===== src/rtl/iob_fp_div_pkg.sv =====
// Shared constants and FSM encoding for the iterative single-precision divider.
// The widths and constants describe the default IEEE-754 binary32 format.
package iob_fp_div_pkg;

  localparam int unsigned FP_DATA_W = 32;
  localparam int unsigned FP_EXP_W  = 8;
  localparam int unsigned MAN_W     = FP_DATA_W - FP_EXP_W - 1;
  localparam int unsigned DIV_ITERS = MAN_W + 3;
  localparam int unsigned CNT_W     = 5;
  localparam int unsigned BIAS      = 127;
  localparam int unsigned EXP_MAX   = 255;
  localparam logic [31:0] QNAN      = 32'h7FC0_0000;

  typedef enum logic [2:0] {
    StIdle,
    StUnpack,
    StDiv,
    StNorm,
    StRound
  } div_state_e;

endpackage


===== src/rtl/iob_fp_div_if.sv =====
// Start/done core handshake shared by the floating-point cores.
interface iob_fp_div_if #(
  parameter int unsigned DATA_W = 32
);
  logic              start_i;
  logic [DATA_W-1:0] op_a_i;
  logic [DATA_W-1:0] op_b_i;
  logic [DATA_W-1:0] res_o;
  logic              done_o;
  logic              overflow_o;
  logic              underflow_o;
  logic              exception_o;

  modport master (
    output start_i, op_a_i, op_b_i,
    input  res_o, done_o, overflow_o, underflow_o, exception_o
  );

  modport slave (
    input  start_i, op_a_i, op_b_i,
    output res_o, done_o, overflow_o, underflow_o, exception_o
  );
endinterface


===== src/rtl/iob_fp_classify.sv =====
// Combinational operand classifier; takes the magnitude only (sign is not needed).
module iob_fp_classify #(
  parameter int unsigned DATA_W = 32,
  parameter int unsigned EXP_W  = 8
) (
  input  logic [DATA_W-2:0] mag_i,
  output logic              zero_o,
  output logic              inf_o,
  output logic              nan_o,
  output logic              subnormal_o
);
  localparam int unsigned ManW = DATA_W - EXP_W - 1;

  logic [EXP_W-1:0] exp;
  logic [ManW-1:0]  man;
  logic             exp_zero;
  logic             exp_ones;
  logic             man_zero;

  assign exp      = mag_i[DATA_W-2 -: EXP_W];
  assign man      = mag_i[ManW-1:0];
  assign exp_zero = (exp == '0);
  assign exp_ones = (exp == '1);
  assign man_zero = (man == '0);

  assign zero_o      = exp_zero & man_zero;
  assign subnormal_o = exp_zero & ~man_zero;
  assign inf_o       = exp_ones & man_zero;
  assign nan_o       = exp_ones & ~man_zero;
endmodule


===== src/rtl/iob_fp_div.sv =====
// Fixed-latency restoring IEEE-754 divider with round-to-nearest-even.
// Specials traverse every state so done_o always lands the same number of cycles after start.
module iob_fp_div
  import iob_fp_div_pkg::*;
#(
  parameter int unsigned DATA_W = FP_DATA_W,
  parameter int unsigned EXP_W  = FP_EXP_W
) (
  input logic         clk,
  input logic         rst,
  iob_fp_div_if.slave bus
);
  localparam int unsigned ManW     = DATA_W - EXP_W - 1;
  localparam int unsigned ExpSW    = EXP_W + 2;
  localparam int unsigned DivIters = ManW + 3;
  localparam logic signed [ExpSW-1:0] BiasS   = ExpSW'((1 << (EXP_W - 1)) - 1);
  localparam logic signed [ExpSW-1:0] ExpMaxS = ExpSW'((1 << EXP_W) - 1);
  localparam logic signed [ExpSW-1:0] OneS    = ExpSW'(1);
  localparam logic signed [ExpSW-1:0] ZeroS   = '0;
  localparam logic [CNT_W-1:0]        LastCnt = CNT_W'(DivIters - 1);
  localparam logic [DATA_W-1:0]       QNaN    = {1'b0, {EXP_W{1'b1}}, 1'b1, {(ManW-1){1'b0}}};

  div_state_e state_q, state_d;
  logic load_en, unpack_en, div_en, norm_en, round_en;

  logic [DATA_W-1:0]       op_a_q, op_b_q;
  logic                    sign_q;
  logic signed [ExpSW-1:0] exp_q;
  logic [ManW:0]           mb_q, mant_q;
  logic [ManW+1:0]         rem_q;
  logic [ManW+2:0]         quo_q;
  logic [CNT_W-1:0]        cnt_q;
  logic                    guard_q, round_q, sticky_q;
  logic                    special_q, special_exc_q;
  logic [DATA_W-1:0]       special_res_q;
  logic [DATA_W-1:0]       res_q;
  logic                    done_q, ovf_q, unf_q, exc_q;

  logic a_zero, a_inf, a_nan, a_sub;
  logic b_zero, b_inf, b_nan, b_sub;

  iob_fp_classify #(.DATA_W(DATA_W), .EXP_W(EXP_W)) u_class_a (
    .mag_i       (op_a_q[DATA_W-2:0]),
    .zero_o      (a_zero),
    .inf_o       (a_inf),
    .nan_o       (a_nan),
    .subnormal_o (a_sub)
  );

  iob_fp_classify #(.DATA_W(DATA_W), .EXP_W(EXP_W)) u_class_b (
    .mag_i       (op_b_q[DATA_W-2:0]),
    .zero_o      (b_zero),
    .inf_o       (b_inf),
    .nan_o       (b_nan),
    .subnormal_o (b_sub)
  );

  // FSM state register
  always_ff @(posedge clk or posedge rst) begin
    if (rst) state_q <= StIdle;
    else     state_q <= state_d;
  end

  always_comb begin
    state_d = state_q;
    unique case (state_q)
      StIdle:   if (bus.start_i) state_d = StUnpack;
      StUnpack: state_d = StDiv;
      StDiv:    if (cnt_q == LastCnt) state_d = StNorm;
      StNorm:   state_d = StRound;
      StRound:  state_d = StIdle;
      default:  state_d = StIdle;
    endcase
  end

  always_comb begin
    load_en   = 1'b0;
    unpack_en = 1'b0;
    div_en    = 1'b0;
    norm_en   = 1'b0;
    round_en  = 1'b0;
    unique case (state_q)
      StIdle:   load_en   = bus.start_i;
      StUnpack: unpack_en = 1'b1;
      StDiv:    div_en    = 1'b1;
      StNorm:   norm_en   = 1'b1;
      StRound:  round_en  = 1'b1;
      default:  ;
    endcase
  end

  // Unpack: subnormals count as zero; specials are resolved here and carried to ROUND.
  logic                    sign_u, a_z, b_z;
  logic signed [ExpSW-1:0] exp_u;
  logic                    spec_d, spec_exc_d;
  logic [DATA_W-1:0]       spec_res_d;

  assign sign_u = op_a_q[DATA_W-1] ^ op_b_q[DATA_W-1];
  assign a_z    = a_zero | a_sub;
  assign b_z    = b_zero | b_sub;
  assign exp_u  = $signed({2'b00, op_a_q[DATA_W-2 -: EXP_W]})
                - $signed({2'b00, op_b_q[DATA_W-2 -: EXP_W]}) + BiasS;

  always_comb begin
    spec_d     = 1'b1;
    spec_exc_d = 1'b0;
    spec_res_d = '0;
    if (a_nan || b_nan || (a_z && b_z) || (a_inf && b_inf)) begin
      spec_res_d = QNaN;
      spec_exc_d = 1'b1;
    end else if (a_inf) begin
      spec_res_d = {sign_u, {EXP_W{1'b1}}, {ManW{1'b0}}};
    end else if (b_z) begin
      spec_res_d = {sign_u, {EXP_W{1'b1}}, {ManW{1'b0}}};
      spec_exc_d = 1'b1;
    end else if (a_z || b_inf) begin
      spec_res_d = {sign_u, {(DATA_W-1){1'b0}}};
    end else begin
      spec_d = 1'b0;
    end
  end

  // One restoring step; the remainder stays below the divisor so the shift loses nothing.
  logic [ManW+1:0] mb_ext, rem_sel, rem_shift;
  logic            q_bit;

  assign mb_ext    = {1'b0, mb_q};
  assign q_bit     = (rem_q >= mb_ext);
  assign rem_sel   = q_bit ? (rem_q - mb_ext) : rem_q;
  assign rem_shift = rem_sel << 1;

  logic                    inc, carry;
  logic [ManW+1:0]         mant_sum;
  logic [ManW-1:0]         frac;
  logic signed [ExpSW-1:0] exp_r;
  logic [DATA_W-1:0]       res_d;
  logic                    ovf_d, unf_d, exc_d;

  assign inc      = guard_q & (round_q | sticky_q | mant_q[0]);
  assign mant_sum = {1'b0, mant_q} + {{(ManW+1){1'b0}}, inc};
  assign carry    = mant_sum[ManW+1];
  assign frac     = carry ? mant_sum[ManW:1] : mant_sum[ManW-1:0];
  assign exp_r    = carry ? (exp_q + OneS) : exp_q;

  always_comb begin
    res_d = {sign_q, exp_r[EXP_W-1:0], frac};
    ovf_d = 1'b0;
    unf_d = 1'b0;
    exc_d = 1'b0;
    if (special_q) begin
      res_d = special_res_q;
      exc_d = special_exc_q;
    end else if (exp_r >= ExpMaxS) begin
      res_d = {sign_q, {EXP_W{1'b1}}, {ManW{1'b0}}};
      ovf_d = 1'b1;
    end else if (exp_r <= ZeroS) begin
      res_d = {sign_q, {(DATA_W-1){1'b0}}};
      unf_d = 1'b1;
    end
  end

  always_ff @(posedge clk or posedge rst) begin
    if (rst) begin
      op_a_q        <= '0;
      op_b_q        <= '0;
      sign_q        <= 1'b0;
      exp_q         <= ZeroS;
      mb_q          <= '0;
      mant_q        <= '0;
      rem_q         <= '0;
      quo_q         <= '0;
      cnt_q         <= '0;
      guard_q       <= 1'b0;
      round_q       <= 1'b0;
      sticky_q      <= 1'b0;
      special_q     <= 1'b0;
      special_exc_q <= 1'b0;
      special_res_q <= '0;
      res_q         <= '0;
      done_q        <= 1'b0;
      ovf_q         <= 1'b0;
      unf_q         <= 1'b0;
      exc_q         <= 1'b0;
    end else begin
      if (load_en) begin
        op_a_q <= bus.op_a_i;
        op_b_q <= bus.op_b_i;
      end
      if (unpack_en) begin
        sign_q        <= sign_u;
        exp_q         <= exp_u;
        mb_q          <= {1'b1, op_b_q[ManW-1:0]};
        rem_q         <= {2'b01, op_a_q[ManW-1:0]};
        quo_q         <= '0;
        cnt_q         <= '0;
        special_q     <= spec_d;
        special_exc_q <= spec_exc_d;
        special_res_q <= spec_res_d;
      end
      if (div_en) begin
        rem_q <= rem_shift;
        quo_q <= {quo_q[ManW+1:0], q_bit};
        cnt_q <= cnt_q + CNT_W'(1);
      end
      if (norm_en) begin
        sticky_q <= |rem_q;
        if (quo_q[ManW+2]) begin
          mant_q  <= quo_q[ManW+2:2];
          guard_q <= quo_q[1];
          round_q <= quo_q[0];
        end else begin
          mant_q  <= quo_q[ManW+1:1];
          guard_q <= quo_q[0];
          round_q <= 1'b0;
          exp_q   <= exp_q - OneS;
        end
      end
      if (round_en) begin
        res_q <= res_d;
        ovf_q <= ovf_d;
        unf_q <= unf_d;
        exc_q <= exc_d;
      end
      done_q <= round_en;
    end
  end

  assign bus.res_o       = res_q;
  assign bus.done_o      = done_q;
  assign bus.overflow_o  = ovf_q;
  assign bus.underflow_o = unf_q;
  assign bus.exception_o = exc_q;
endmodule


===== src/flat_wrapper.sv =====
// flat-port wrapper written by rule: the top's interface ports become plain ports
module iob_fp_div_flat import iob_fp_div_pkg::*;
#(
  parameter int unsigned DATA_W = FP_DATA_W,
  parameter int unsigned EXP_W  = FP_EXP_W
)
  (clk, rst, bus_start_i, bus_op_a_i, bus_op_b_i, bus_res_o, bus_done_o, bus_overflow_o, bus_underflow_o, bus_exception_o);
  iob_fp_div_if #(.DATA_W(DATA_W)) bus_i ();
  input logic clk;
  input logic rst;
  input wire logic [$bits(bus_i.start_i)-1:0] bus_start_i;
  input wire logic [$bits(bus_i.op_a_i)-1:0] bus_op_a_i;
  input wire logic [$bits(bus_i.op_b_i)-1:0] bus_op_b_i;
  output wire logic [$bits(bus_i.res_o)-1:0] bus_res_o;
  output wire logic [$bits(bus_i.done_o)-1:0] bus_done_o;
  output wire logic [$bits(bus_i.overflow_o)-1:0] bus_overflow_o;
  output wire logic [$bits(bus_i.underflow_o)-1:0] bus_underflow_o;
  output wire logic [$bits(bus_i.exception_o)-1:0] bus_exception_o;
  assign bus_i.start_i = bus_start_i;
  assign bus_i.op_a_i = bus_op_a_i;
  assign bus_i.op_b_i = bus_op_b_i;
  assign bus_res_o = bus_i.res_o;
  assign bus_done_o = bus_i.done_o;
  assign bus_overflow_o = bus_i.overflow_o;
  assign bus_underflow_o = bus_i.underflow_o;
  assign bus_exception_o = bus_i.exception_o;
  iob_fp_div #(.DATA_W(DATA_W), .EXP_W(EXP_W)) u_core (.clk(clk), .rst(rst), .bus(bus_i));
endmodule

===== config.mk =====
export PLATFORM = asap7
export DESIGN_NAME = iob_fp_div_flat
export DESIGN_NICKNAME = d
export VERILOG_FILES = /design/src/rtl/iob_fp_div_pkg.sv /design/src/rtl/iob_fp_div_if.sv /design/src/rtl/iob_fp_classify.sv /design/src/rtl/iob_fp_div.sv /design/src/flat_wrapper.sv
export SDC_FILE = /design/constraint.sdc
export NUM_CORES = 1
export LEC_CHECK = 0
export ABC_AREA = 1
export BUFFER_PORTS_ARGS = -buffer_cell BUFx2_ASAP7_75t_R
export CORE_ASPECT_RATIO = 2
export CORE_MARGIN = 1.2
export CORE_UTILIZATION = 54
export CORNER = TC
export DETAILED_ROUTE_END_ITERATION = 8
export GPL_ROUTABILITY_DRIVEN = 0
export PLACE_DENSITY = 0.71
export SYNTH_ARGS = -nofsm -noshare
export SYNTH_HDL_FRONTEND = slang
export SYNTH_SLANG_ARGS = --single-unit
export TNS_END_PERCENT = 20

===== constraint.sdc =====
# times in ps, capacitances in fF
create_clock -name clk -period 1010 [get_ports clk]
set_clock_uncertainty 20 [all_clocks]
set_input_delay 151.5 -clock clk [delete_from_list [all_inputs] [get_ports clk]]
set_output_delay 151.5 -clock clk [all_outputs]
set_load 1 [all_outputs]

==> report_table.html, run 1 <==
<table>
<tr><th>Metric</th><th>Value</th></tr>
<tr><th colspan="2">Place</th></tr>
<tr><td>Instance count after placement with tap cells included</td><td>just over 2000</td></tr>
<tr><td>I/O Buffers</td><td>a little over 100</td></tr>
<tr><td>Pre-CTS setup slack</td><td>approximately 500 ps</td></tr>
<tr><td>HPWL after detailed placement</td><td>3.28 mm</td></tr>
<tr><td>Instance area after placement</td><td>226 sq um</td></tr>
<tr><th colspan="2">Synthesis</th></tr>
<tr><td>Cell types occupying the most area after synthesis</td><td>DFFASRHQNx1 (41%), AO21x1 (6.9%), NAND2x1 (6.4%)</td></tr>
<tr><td>Post-synthesis adder-cell area fraction</td><td>less than 1%</td></tr>
<tr><td>Unique cell type count in the Yosys netlist</td><td>40</td></tr>
<tr><td>Total number of yosys warnings</td><td>1</td></tr>
<tr><td>Fraction of the yosys area taken by sequential cells</td><td>around two fifths</td></tr>
<tr><td>Simple-gate portion of the synthesized area</td><td>approximately 20%</td></tr>
<tr><td>Async set or reset register ratio after synthesis</td><td>100%</td></tr>
<tr><td>Post-synthesis share of cell area spent on xor and xnor gates</td><td>under 10%</td></tr>
<tr><td>Compound-Gate Fraction of Synth Area</td><td>a little under a quarter</td></tr>
<tr><td>Main combinational cell family by area after synthesis</td><td>compound AO/OA/AOI/OAI gates</td></tr>
<tr><td>Post-Synthesis Cells</td><td>approximately 1500</td></tr>
<tr><td>Predominant post-synthesis flop cell</td><td>DFFASRHQNx1</td></tr>
<tr><td>Post-synthesis register bit count</td><td>approximately 230</td></tr>
<tr><td>Area fraction of the dominant cell type after synthesis</td><td>~41%</td></tr>
<tr><td>Post-synthesis cell type with the largest combined area</td><td>DFFASRHQNx1</td></tr>
<tr><td>Mean instance size in the synthesized netlist</td><td>between 0.1 and 0.15 sq um</td></tr>
<tr><td>Synth Cell Area</td><td>around 210 sq um</td></tr>
<tr><th colspan="2">Critical path</th></tr>
<tr><td>Required time at the endpoint of the critical path</td><td>between 1000 and 1500 ps</td></tr>
<tr><td>Cell with the largest stage delay on the worst path</td><td>NOR2x1</td></tr>
<tr><td>Maximum net fanout on the critical path</td><td>52</td></tr>
<tr><td>Critical path start-end classification</td><td>flip-flop to flip-flop</td></tr>
<tr><td>Largest stage delay on the critical path</td><td>120 ps</td></tr>
<tr><td>Cell type group with the largest total delay on the critical path</td><td>simple AND/OR/NAND/NOR gates</td></tr>
<tr><td>Setup crit end kind</td><td>flip-flop</td></tr>
<tr><td>Critical path cell sequence</td><td>NOR2x1 &gt; BUFx3 &gt; NOR2x1 &gt; BUFx3 &gt; AO32x1 &gt; AOI21x1</td></tr>
<tr><td>Critical Path AT</td><td>567 ps</td></tr>
<tr><td>Startpoint type of the worst setup path</td><td>flip-flop</td></tr>
<tr><td>Critical path buffer and inverter count</td><td>2</td></tr>
<tr><th colspan="2">Die</th></tr>
<tr><td>Die height</td><td>between 30 and 40 um</td></tr>
<tr><td>Ports placed on the boundary</td><td>103</td></tr>
<tr><td>Placeable core region</td><td>around 380 sq um</td></tr>
<tr><td>Horizontal die dimension</td><td>between 15 and 20 um</td></tr>
<tr><td>Initial core utilization</td><td>54.6%</td></tr>
<tr><td>Die outline area</td><td>between 400 and 500 sq um</td></tr>
<tr><td>Number of placement rows</td><td>102</td></tr>
<tr><th colspan="2">Detailed routing</th></tr>
<tr><td>Routed M2 length</td><td>between 1 and 1.5 mm</td></tr>
<tr><td>DR DRC count</td><td>0</td></tr>
<tr><td>Amount of wire on M3 after detailed routing</td><td>approximately 2.5 mm</td></tr>
<tr><td>Number of vias per cell</td><td>6.70</td></tr>
<tr><td>Initial DRC count</td><td>about 260</td></tr>
<tr><td>Remaining number of nets flagged by the antenna check after routing</td><td>0</td></tr>
<tr><td>Detailed-routed wire length on M4</td><td>roughly 280 um</td></tr>
<tr><td>DR vias</td><td>~14000</td></tr>
<tr><td>Drt total wl</td><td>~4.2 mm</td></tr>
<tr><td>Per-cell routed wire length</td><td>~2 um</td></tr>
<tr><td>Drt first pass iters</td><td>4</td></tr>
<tr><th colspan="2">Power</th></tr>
<tr><td>Internal power of the cells</td><td>around 1 mW</td></tr>
<tr><td>Relative contribution of the clock network to total power</td><td>a little over a tenth</td></tr>
<tr><td>Cell Pwr Density</td><td>around 8000 nW/um^2</td></tr>
<tr><td>Net Sw Power</td><td>0.811 mW</td></tr>
<tr><td>Flop pwr share</td><td>about 30%</td></tr>
<tr><td>Logic pwr share</td><td>59.7%</td></tr>
<tr><td>Leak pwr</td><td>about 150 nW</td></tr>
<tr><td>Net switching share of the total power</td><td>roughly 45%</td></tr>
<tr><td>Maximum vdd drop</td><td>roughly 2300 uV</td></tr>
<tr><th colspan="2">Cells and area</th></tr>
<tr><td>Final Instance Area</td><td>~230 sq um</td></tr>
<tr><td>Number of nets in the layout</td><td>about 1900</td></tr>
<tr><td>Area growth from synthesis to layout</td><td>11.6%</td></tr>
<tr><td>ANT cells</td><td>0</td></tr>
<tr><td>Fraction of layout cells with a size suffix above 1</td><td>between 20% and 30%</td></tr>
<tr><td>Final cell count without fillers</td><td>a little over 2000</td></tr>
<tr><th colspan="2">Timing</th></tr>
<tr><td>Worst Slack Setup Final</td><td>around 480 ps</td></tr>
<tr><td>Setup repair after global routing missed its margin</td><td>false</td></tr>
<tr><td>Post-layout minimum cycle time</td><td>about 530 ps</td></tr>
<tr><td>Highest achievable clock rate</td><td>1.89 GHz</td></tr>
<tr><td>Max-Slew Margin vs Limit</td><td>around 15%</td></tr>
<tr><td>Setup violators final</td><td>0</td></tr>
<tr><td>Number of pins with negative max-slew slack in the final report</td><td>0</td></tr>
<tr><td>Portion of the clock cycle consumed by the worst path in the final layout</td><td>about 52%</td></tr>
<tr><td>Sum Neg Setup Slack</td><td>0 ps</td></tr>
<tr><td>Worst hold slack</td><td>roughly 37 ps</td></tr>
<tr><td>Number of hold violations in the final report</td><td>0</td></tr>
<tr><td>Slew at the pin closest to its max-slew limit</td><td>about 270 ps</td></tr>
<tr><th colspan="2">Clock network</th></tr>
<tr><td>Quantity of hold-fixing buffers added after cts</td><td>0</td></tr>
<tr><td>Master cell of the clock root buffer</td><td>BUFx8</td></tr>
<tr><td>Clock tree from TritonCTS</td><td>built</td></tr>
<tr><td>Insertion delay of the later-clocked pin in the worst-skew pair</td><td>85 ps</td></tr>
<tr><td>Number of buffers inserted during clock tree synthesis</td><td>13</td></tr>
<tr><td>CTS clk-pin slew, worst paths</td><td>~20 ps</td></tr>
<tr><td>Post-CTS setup buffer count</td><td>0</td></tr>
<tr><td>Total of cells resized after clock tree synthesis</td><td>0</td></tr>
<tr><td>Number of buffers between clock root and the deepest sink</td><td>3</td></tr>
<tr><td>Number of sinks on the clock net</td><td>around 230</td></tr>
<tr><td>Htree depth</td><td>1</td></tr>
<tr><th colspan="2">Global route</th></tr>
<tr><td>Sum of overflow across all layers after global routing</td><td>0</td></tr>
<tr><td>Global-route wire length before repair</td><td>6.52 mm</td></tr>
<tr><td>All-Layer GR Usage</td><td>approximately a tenth</td></tr>
<tr><td>Largest net degree at the start of global routing</td><td>94</td></tr>
<tr><td>Via count of the first global-routing pass</td><td>12900</td></tr>
<tr><th colspan="2">Job</th></tr>
<tr><td>Max-cap check violation count</td><td>0</td></tr>
<tr><th colspan="2">Min path</th></tr>
<tr><td>Worst min-delay path class</td><td>flip-flop to flip-flop</td></tr>
<tr><th colspan="2">Status</th></tr>
<tr><td>Result of the run</td><td>completed</td></tr>
</table>
-- routing by layer --
metal,global-route usage (%),vias up,part of all wire (%)
M6,0,0,0
M3,25.8,564,60
M5,2.61,0,3.3
M2,19.0,7663,30
M4,1.55,50,6.6
M1,-,5410,-
M7,0,-,0
-- worst register-to-register path, stage by stage (launching register included) --
cell	delay, ps
DFFASRHQNx1	113
NOR2x1	122
BUFx3	74
NOR2x1	39
BUFx3	62
AO32x1	61
AOI21x1	14
-- placed cells by master (no fill, tap or decap), drive strengths merged --
| master | netlist | layout |
|---|---|---|
| INV | 239 | 240 |
| DFFASRHQN | 226 | 226 |
| TIEHI | 1 | 226 |
| AO21 | 164 | 164 |
| NAND2 | 156 | 156 |
| BUF | 69 | 131 |
| NOR2 | 114 | 114 |
| OAI21 | 87 | 87 |
| AOI21 | 79 | 79 |
| AND3 | 71 | 71 |
| AND2 | 71 | 71 |
| XOR2 | 56 | 56 |
| OA21 | 47 | 47 |
| AO22 | 28 | 28 |
| XNOR2 | 25 | 25 |
| OA211 | 23 | 23 |
| AND4 | 21 | 21 |
| AO32 | 17 | 17 |
| NAND3 | 9 | 9 |
| AOI22 | 7 | 7 |
| OR3 | 6 | 6 |
| AND5 | 5 | 5 |
| NOR3 | 5 | 5 |
| AO221 | 5 | 5 |
| AOI211 | 3 | 3 |
| OR5 | 3 | 3 |
| MAJ | 3 | 3 |
| CKINVDC | 0 | 3 |
| OR2 | 2 | 2 |
| OAI22 | 1 | 1 |
| OA22 | 1 | 1 |
| OR4 | 1 | 1 |
| AOI221 | 1 | 1 |
| FA | 1 | 1 |
-- layout make-up --
cell class                 count  area [sq um]
fill                        2141           148
multi-input combinational   1012           106
sequential                   226          85.7
inverter                     239          10.5
tie                          226          9.89
timing repair buffer         113          8.40
tap                          204          5.95
clock buffer                  18          4.56
clock inverter                 4          1.20
-- registers in the layout, indices dropped and copies added (netlist names), 3 cells and up --
register	count
u_core.bus.res_o	32
u_core.quo_q	26
u_core.op_b_q	32
u_core.exp_q	10
u_core.cnt_q	5
u_core.rem_q	25
u_core.mb_q	24
u_core.special_res_q	3
u_core.mant_q	24
u_core.state_q	3
u_core.op_a_q	32
-- kinds of logic after synthesis --
| kind of cell | count (synthesis) |
|---|---|
| xor+xnor | 81 |
| buf+inv | 308 |
| fa+ha+maj | 4 |
| flops | 226 |
| compound gates | 463 |
| other cells | 1 |
| simple gates | 464 |
-- path summary, 6_finish.rpt --
| check | cells after the start | startpoint | end | slack, ps |
|---|---|---|---|---|
| worst max-delay path | 6 | u_core.state_q[1] | u_core.rem_q[6] | 480 |
| worst min-delay path | 1 | u_core.bus.exception_o | u_core.bus.exception_o | 37 |
| worst max register to register | 6 | u_core.state_q[1] | u_core.rem_q[6] | 480 |
| worst min register to register | 1 | u_core.bus.exception_o | u_core.bus.exception_o | 37 |
| max in group asynchronous | 3 | rst | u_core.rem_q[16] | 668 |
| min in group asynchronous | 2 | rst | u_core.bus.res_o[2] | 83 |
-- synth_stat cells, drive strengths merged, types with 17 or more instances --
| cell type | n |
|---|---|
| INV | 239 |
| DFFASRHQN | 226 |
| AO21 | 164 |
| NAND2 | 156 |
| NOR2 | 114 |
| OAI21 | 87 |
| AOI21 | 79 |
| AND2 | 71 |
| AND3 | 71 |
| BUF | 69 |
| XOR2 | 56 |
| OA21 | 47 |
| AO22 | 28 |
| XNOR2 | 25 |
| OA211 | 23 |
| AND4 | 21 |
| AO32 | 17 |
-- power by group through the flow --
stage / registers [mW] / clock network (mW) / logic (mW)
final: 0.535 / 0.194 / 1.08
after CTS: 0.537 / 0.196 / 1.08
after global routing: 0.544 / 0.203 / 1.13
after global placement: 0.540 / 0 / 1.06
after floorplan: 0.513 / 0 / 0.985
after detailed placement: 0.543 / 0 / 1.08
-- metrics by stage --
step | power [mW] | utilization (%)
final | 1.81 | 61.0
after global routing | 1.88 | 61.0
after CTS | 1.81 | 61.0
after detailed placement | 1.62 | 59.5
after global placement | 1.61 | 59.5
after floorplan | 1.50 | -
No activity file was read; power rests on OpenSTA's default activity.
==> run 2: changes to the inputs <==
Settings changed: ABC_AREA 1 to 0, PLACE_DENSITY 0.71 to 0.74.
Clock period 1010 ps to 460 ps, I/O delays scaled along.
==> report_table.html, run 2 <==
<table>
<tr><th>Metric</th><th>Value</th></tr>
<tr><th colspan="2">Clock network</th></tr>
<tr><td>Htree depth</td><td>1</td></tr>
<tr><td>Number of buffers inserted during clock tree synthesis</td><td>12</td></tr>
<tr><td>Clock tree from TritonCTS</td><td>built</td></tr>
<tr><td>Insertion delay of the later-clocked pin in the worst-skew pair</td><td>83 ps</td></tr>
<tr><td>CTS clk-pin slew, worst paths</td><td>between 20 and 25 ps</td></tr>
<tr><td>Number of buffers between clock root and the deepest sink</td><td>3</td></tr>
<tr><td>Master cell of the clock root buffer</td><td>BUFx8</td></tr>
<tr><td>Number of sinks on the clock net</td><td>roughly 230</td></tr>
<tr><th colspan="2">Die</th></tr>
<tr><td>Initial core utilization</td><td>a little under three fifths</td></tr>
<tr><td>Number of placement rows</td><td>between 90 and 100</td></tr>
<tr><td>Placeable core region</td><td>353 sq um</td></tr>
<tr><td>Horizontal die dimension</td><td>15.8 um</td></tr>
<tr><td>Die outline area</td><td>approximately 460 sq um</td></tr>
<tr><td>Ports placed on the boundary</td><td>about 100</td></tr>
<tr><td>Die height</td><td>29.2 um</td></tr>
<tr><th colspan="2">Timing</th></tr>
<tr><td>Portion of the clock cycle consumed by the worst path in the final layout</td><td>103%</td></tr>
<tr><td>Setup repair after global routing missed its margin</td><td>true</td></tr>
<tr><td>Slew at the pin closest to its max-slew limit</td><td>154 ps</td></tr>
<tr><td>Setup violators final</td><td>22</td></tr>
<tr><td>Max-Slew Margin vs Limit</td><td>just over 50%</td></tr>
<tr><td>Highest achievable clock rate</td><td>~2.1 GHz</td></tr>
<tr><td>Worst hold slack</td><td>1.52 ps</td></tr>
<tr><td>Number of hold violations in the final report</td><td>0</td></tr>
<tr><td>Worst Slack Setup Final</td><td>-14.1 ps</td></tr>
<tr><td>Sum Neg Setup Slack</td><td>-247 ps</td></tr>
<tr><td>Number of pins with negative max-slew slack in the final report</td><td>0</td></tr>
<tr><td>Post-layout minimum cycle time</td><td>between 400 and 500 ps</td></tr>
<tr><th colspan="2">Synthesis</th></tr>
<tr><td>Predominant post-synthesis flop cell</td><td>DFFASRHQNx1</td></tr>
<tr><td>Unique cell type count in the Yosys netlist</td><td>44</td></tr>
<tr><td>Fraction of the yosys area taken by sequential cells</td><td>between 40 and 50%</td></tr>
<tr><td>Post-synthesis cell type with the largest combined area</td><td>DFFASRHQNx1</td></tr>
<tr><td>Async set or reset register ratio after synthesis</td><td>between 90% and 100%</td></tr>
<tr><td>Cell types occupying the most area after synthesis</td><td>DFFASRHQNx1 (44%), XNOR2x2 (7.1%), NAND2x1 (6.3%)</td></tr>
<tr><td>Commonest cells post-synth</td><td>DFFASRHQNx1 (226), INVx1 (161), NAND2x1 (139)</td></tr>
<tr><td>Synth Cell Area</td><td>around 190 sq um</td></tr>
<tr><td>Mean instance size in the synthesized netlist</td><td>between 0.1 and 0.15 sq um</td></tr>
<tr><td>Area fraction of the dominant cell type after synthesis</td><td>~44%</td></tr>
<tr><td>Post-Synthesis Cells</td><td>1325</td></tr>
<tr><td>Post-synthesis register bit count</td><td>about 230</td></tr>
<tr><td>Total number of yosys warnings</td><td>1</td></tr>
<tr><td>Leading cell type by number of instances after synthesis</td><td>DFFASRHQNx1</td></tr>
<tr><th colspan="2">Global route</th></tr>
<tr><td>All-Layer GR Usage</td><td>a little over a tenth</td></tr>
<tr><td>Largest net degree at the start of global routing</td><td>79</td></tr>
<tr><td>Sum of overflow across all layers after global routing</td><td>0</td></tr>
<tr><td>Global-route wire length before repair</td><td>between 6 and 7 mm</td></tr>
<tr><td>Via count of the first global-routing pass</td><td>roughly 13000</td></tr>
<tr><th colspan="2">Critical path</th></tr>
<tr><td>Worst reg-to-reg setup slack</td><td>-14 ps</td></tr>
<tr><td>Setup crit end kind</td><td>flip-flop</td></tr>
<tr><td>Critical Path AT</td><td>between 500 and 600 ps</td></tr>
<tr><td>Largest stage delay on the critical path</td><td>approximately 62 ps</td></tr>
<tr><td>Cell with the largest stage delay on the worst path</td><td>DFFASRHQNx1</td></tr>
<tr><td>Startpoint type of the worst setup path</td><td>flip-flop</td></tr>
<tr><td>Cell type group with the largest total delay on the critical path</td><td>simple AND/OR/NAND/NOR gates</td></tr>
<tr><td>Maximum net fanout on the critical path</td><td>23</td></tr>
<tr><td>Required time at the endpoint of the critical path</td><td>about 500 ps</td></tr>
<tr><td>Critical path cell sequence</td><td>OR4x1 &gt; OR3x2 &gt; OR4x1 &gt; OR3x1 &gt; NOR2x1 &gt; AND2x4 &gt; XNOR2x2 &gt; AO21x1 &gt; OR3x1 &gt; BUFx10 &gt; OAI22x1</td></tr>
<tr><td>Critical path buffer and inverter count</td><td>1</td></tr>
<tr><td>Critical path start-end classification</td><td>flip-flop to flip-flop</td></tr>
<tr><th colspan="2">Detailed routing</th></tr>
<tr><td>DR vias</td><td>roughly 13000</td></tr>
<tr><td>Detailed-routed wire length on M4</td><td>between 200 and 300 um</td></tr>
<tr><td>Per-cell routed wire length</td><td>~2 um</td></tr>
<tr><td>Initial DRC count</td><td>approximately 260</td></tr>
<tr><td>Drt total wl</td><td>roughly 4 mm</td></tr>
<tr><td>Amount of wire on M3 after detailed routing</td><td>2.42 mm</td></tr>
<tr><td>Number of vias per cell</td><td>about 6.8</td></tr>
<tr><td>DR DRC count</td><td>0</td></tr>
<tr><td>Drt first pass iters</td><td>4</td></tr>
<tr><td>Remaining number of nets flagged by the antenna check after routing</td><td>0</td></tr>
<tr><td>Routed M2 length</td><td>about 1.2 mm</td></tr>
<tr><th colspan="2">Cells and area</th></tr>
<tr><td>Number of filler cells placed in the layout</td><td>roughly 1900</td></tr>
<tr><td>Final cell count without fillers</td><td>~2000</td></tr>
<tr><td>Most frequent cells in the layout</td><td>DFFASRHQNx1 (226), TIEHIx1 (226), BUFx2 (167)</td></tr>
<tr><td>Final Instance Area</td><td>approximately 230 sq um</td></tr>
<tr><td>FF+latch area</td><td>around 86 sq um</td></tr>
<tr><td>Number of nets in the layout</td><td>1829</td></tr>
<tr><td>Area of the multi-input gates</td><td>95.9 sq um</td></tr>
<tr><td>Area growth from synthesis to layout</td><td>18.7%</td></tr>
<tr><td>Fraction of layout cells with a size suffix above 1</td><td>37.0%</td></tr>
<tr><td>ANT cells</td><td>0</td></tr>
<tr><th colspan="2">Place</th></tr>
<tr><td>HPWL after detailed placement</td><td>3.12 mm</td></tr>
<tr><td>I/O Buffers</td><td>~100</td></tr>
<tr><td>Instance count after placement with tap cells included</td><td>1877</td></tr>
<tr><td>Instance area after placement</td><td>roughly 220 sq um</td></tr>
<tr><th colspan="2">Job</th></tr>
<tr><td>Max-cap check violation count</td><td>0</td></tr>
<tr><th colspan="2">Status</th></tr>
<tr><td>Violated checks</td><td>setup timing</td></tr>
<tr><td>Result of the run</td><td>complete, but fails checks</td></tr>
<tr><th colspan="2">Power</th></tr>
<tr><td>Cell Pwr Density</td><td>roughly 16000 nW/um^2</td></tr>
<tr><td>Leak pwr</td><td>166 nW</td></tr>
<tr><td>Maximum vdd drop</td><td>about 5200 uV</td></tr>
<tr><th colspan="2">Min path</th></tr>
<tr><td>Worst min-delay path class</td><td>primary input to flip-flop</td></tr>
</table>
[run 2: what timing repair did]
| item | in CTS | in global routing |
|---|---|---|
| hold buffers | 65 | 0 |
| resized for setup | 2 | 3 |
| pin swaps | 4 | 2 |
| endpoints found under the hold margin | 106 | 0 |
| setup buffers | 1 | 0 |
| endpoints found under the setup margin | 25 | 44 |
[run 2: area by class of cell]
type,instances,area share [%]
inverters,161,3.09
tie cells,226,4.29
repair buffers,268,9.39
clock inverters,4,0.171
flip-flops and latches,226,37.1
multi-input cells,866,41.6
clock buffers,16,1.86
well taps,196,2.48
[run 2: worst paths after layout]
path	start	endpoint	cells past startpoint
worst min-delay path	bus_op_a_i[9]	u_core.op_a_q[9]	3
max in group asynchronous	rst	u_core.op_b_q[14]	4
worst max register to register	u_core.mant_q[5]	u_core.bus.res_o[1]	11
min in group asynchronous	rst	u_core.cnt_q[0]	3
worst max-delay path	u_core.mant_q[5]	u_core.bus.res_o[1]	11
worst min register to register	u_core.round_q	u_core.round_q	1
[run 2: layer usage]
| metal | share of wire, % | up-vias | track usage, % |
|---|---|---|---|
| M6 | 0 | 0 | 0 |
| M7 | 0 | - | 0 |
| M2 | 30 | 7595 | 19.2 |
| M5 | 3.3 | 2 | 2.63 |
| M1 | - | 5160 | - |
| M4 | 6.9 | 77 | 1.65 |
| M3 | 60 | 580 | 26.2 |
[run 2: worst min-delay path: cells and delay by family]
family | cells | cell delay, ps
compound gates | 1 | 22
buf+inv | 2 | 31
[run 2: metrics by stage]
step                power [mW]  util [%]  setup slack, ps
floorplan                 2.88         -            -52.7
global placement          3.19      62.6            -15.1
detailed placement        3.21      62.6            -19.0
CTS                       3.62      65.3            -16.0
global route              3.75      65.3            -24.5
finish                    3.63      65.3            -14.1
[run 2: logic make-up after synthesis]
| logic type | share of synthesized area (%) |
|---|---|
| compound gates | 23.3 |
| xor+xnor | 8.02 |
| fa+ha+maj | 1.39 |
| buf+inv | 6.57 |
| flops | 44.1 |
| other cells | 0.0225 |
| simple gates | 16.6 |
[run 2: report_power, final]
part           internal [mW]  switching (mW)
Sequential             0.829           0.238
Clock                  0.201           0.197
Combinational           1.18           0.986
Total                   2.21            1.42
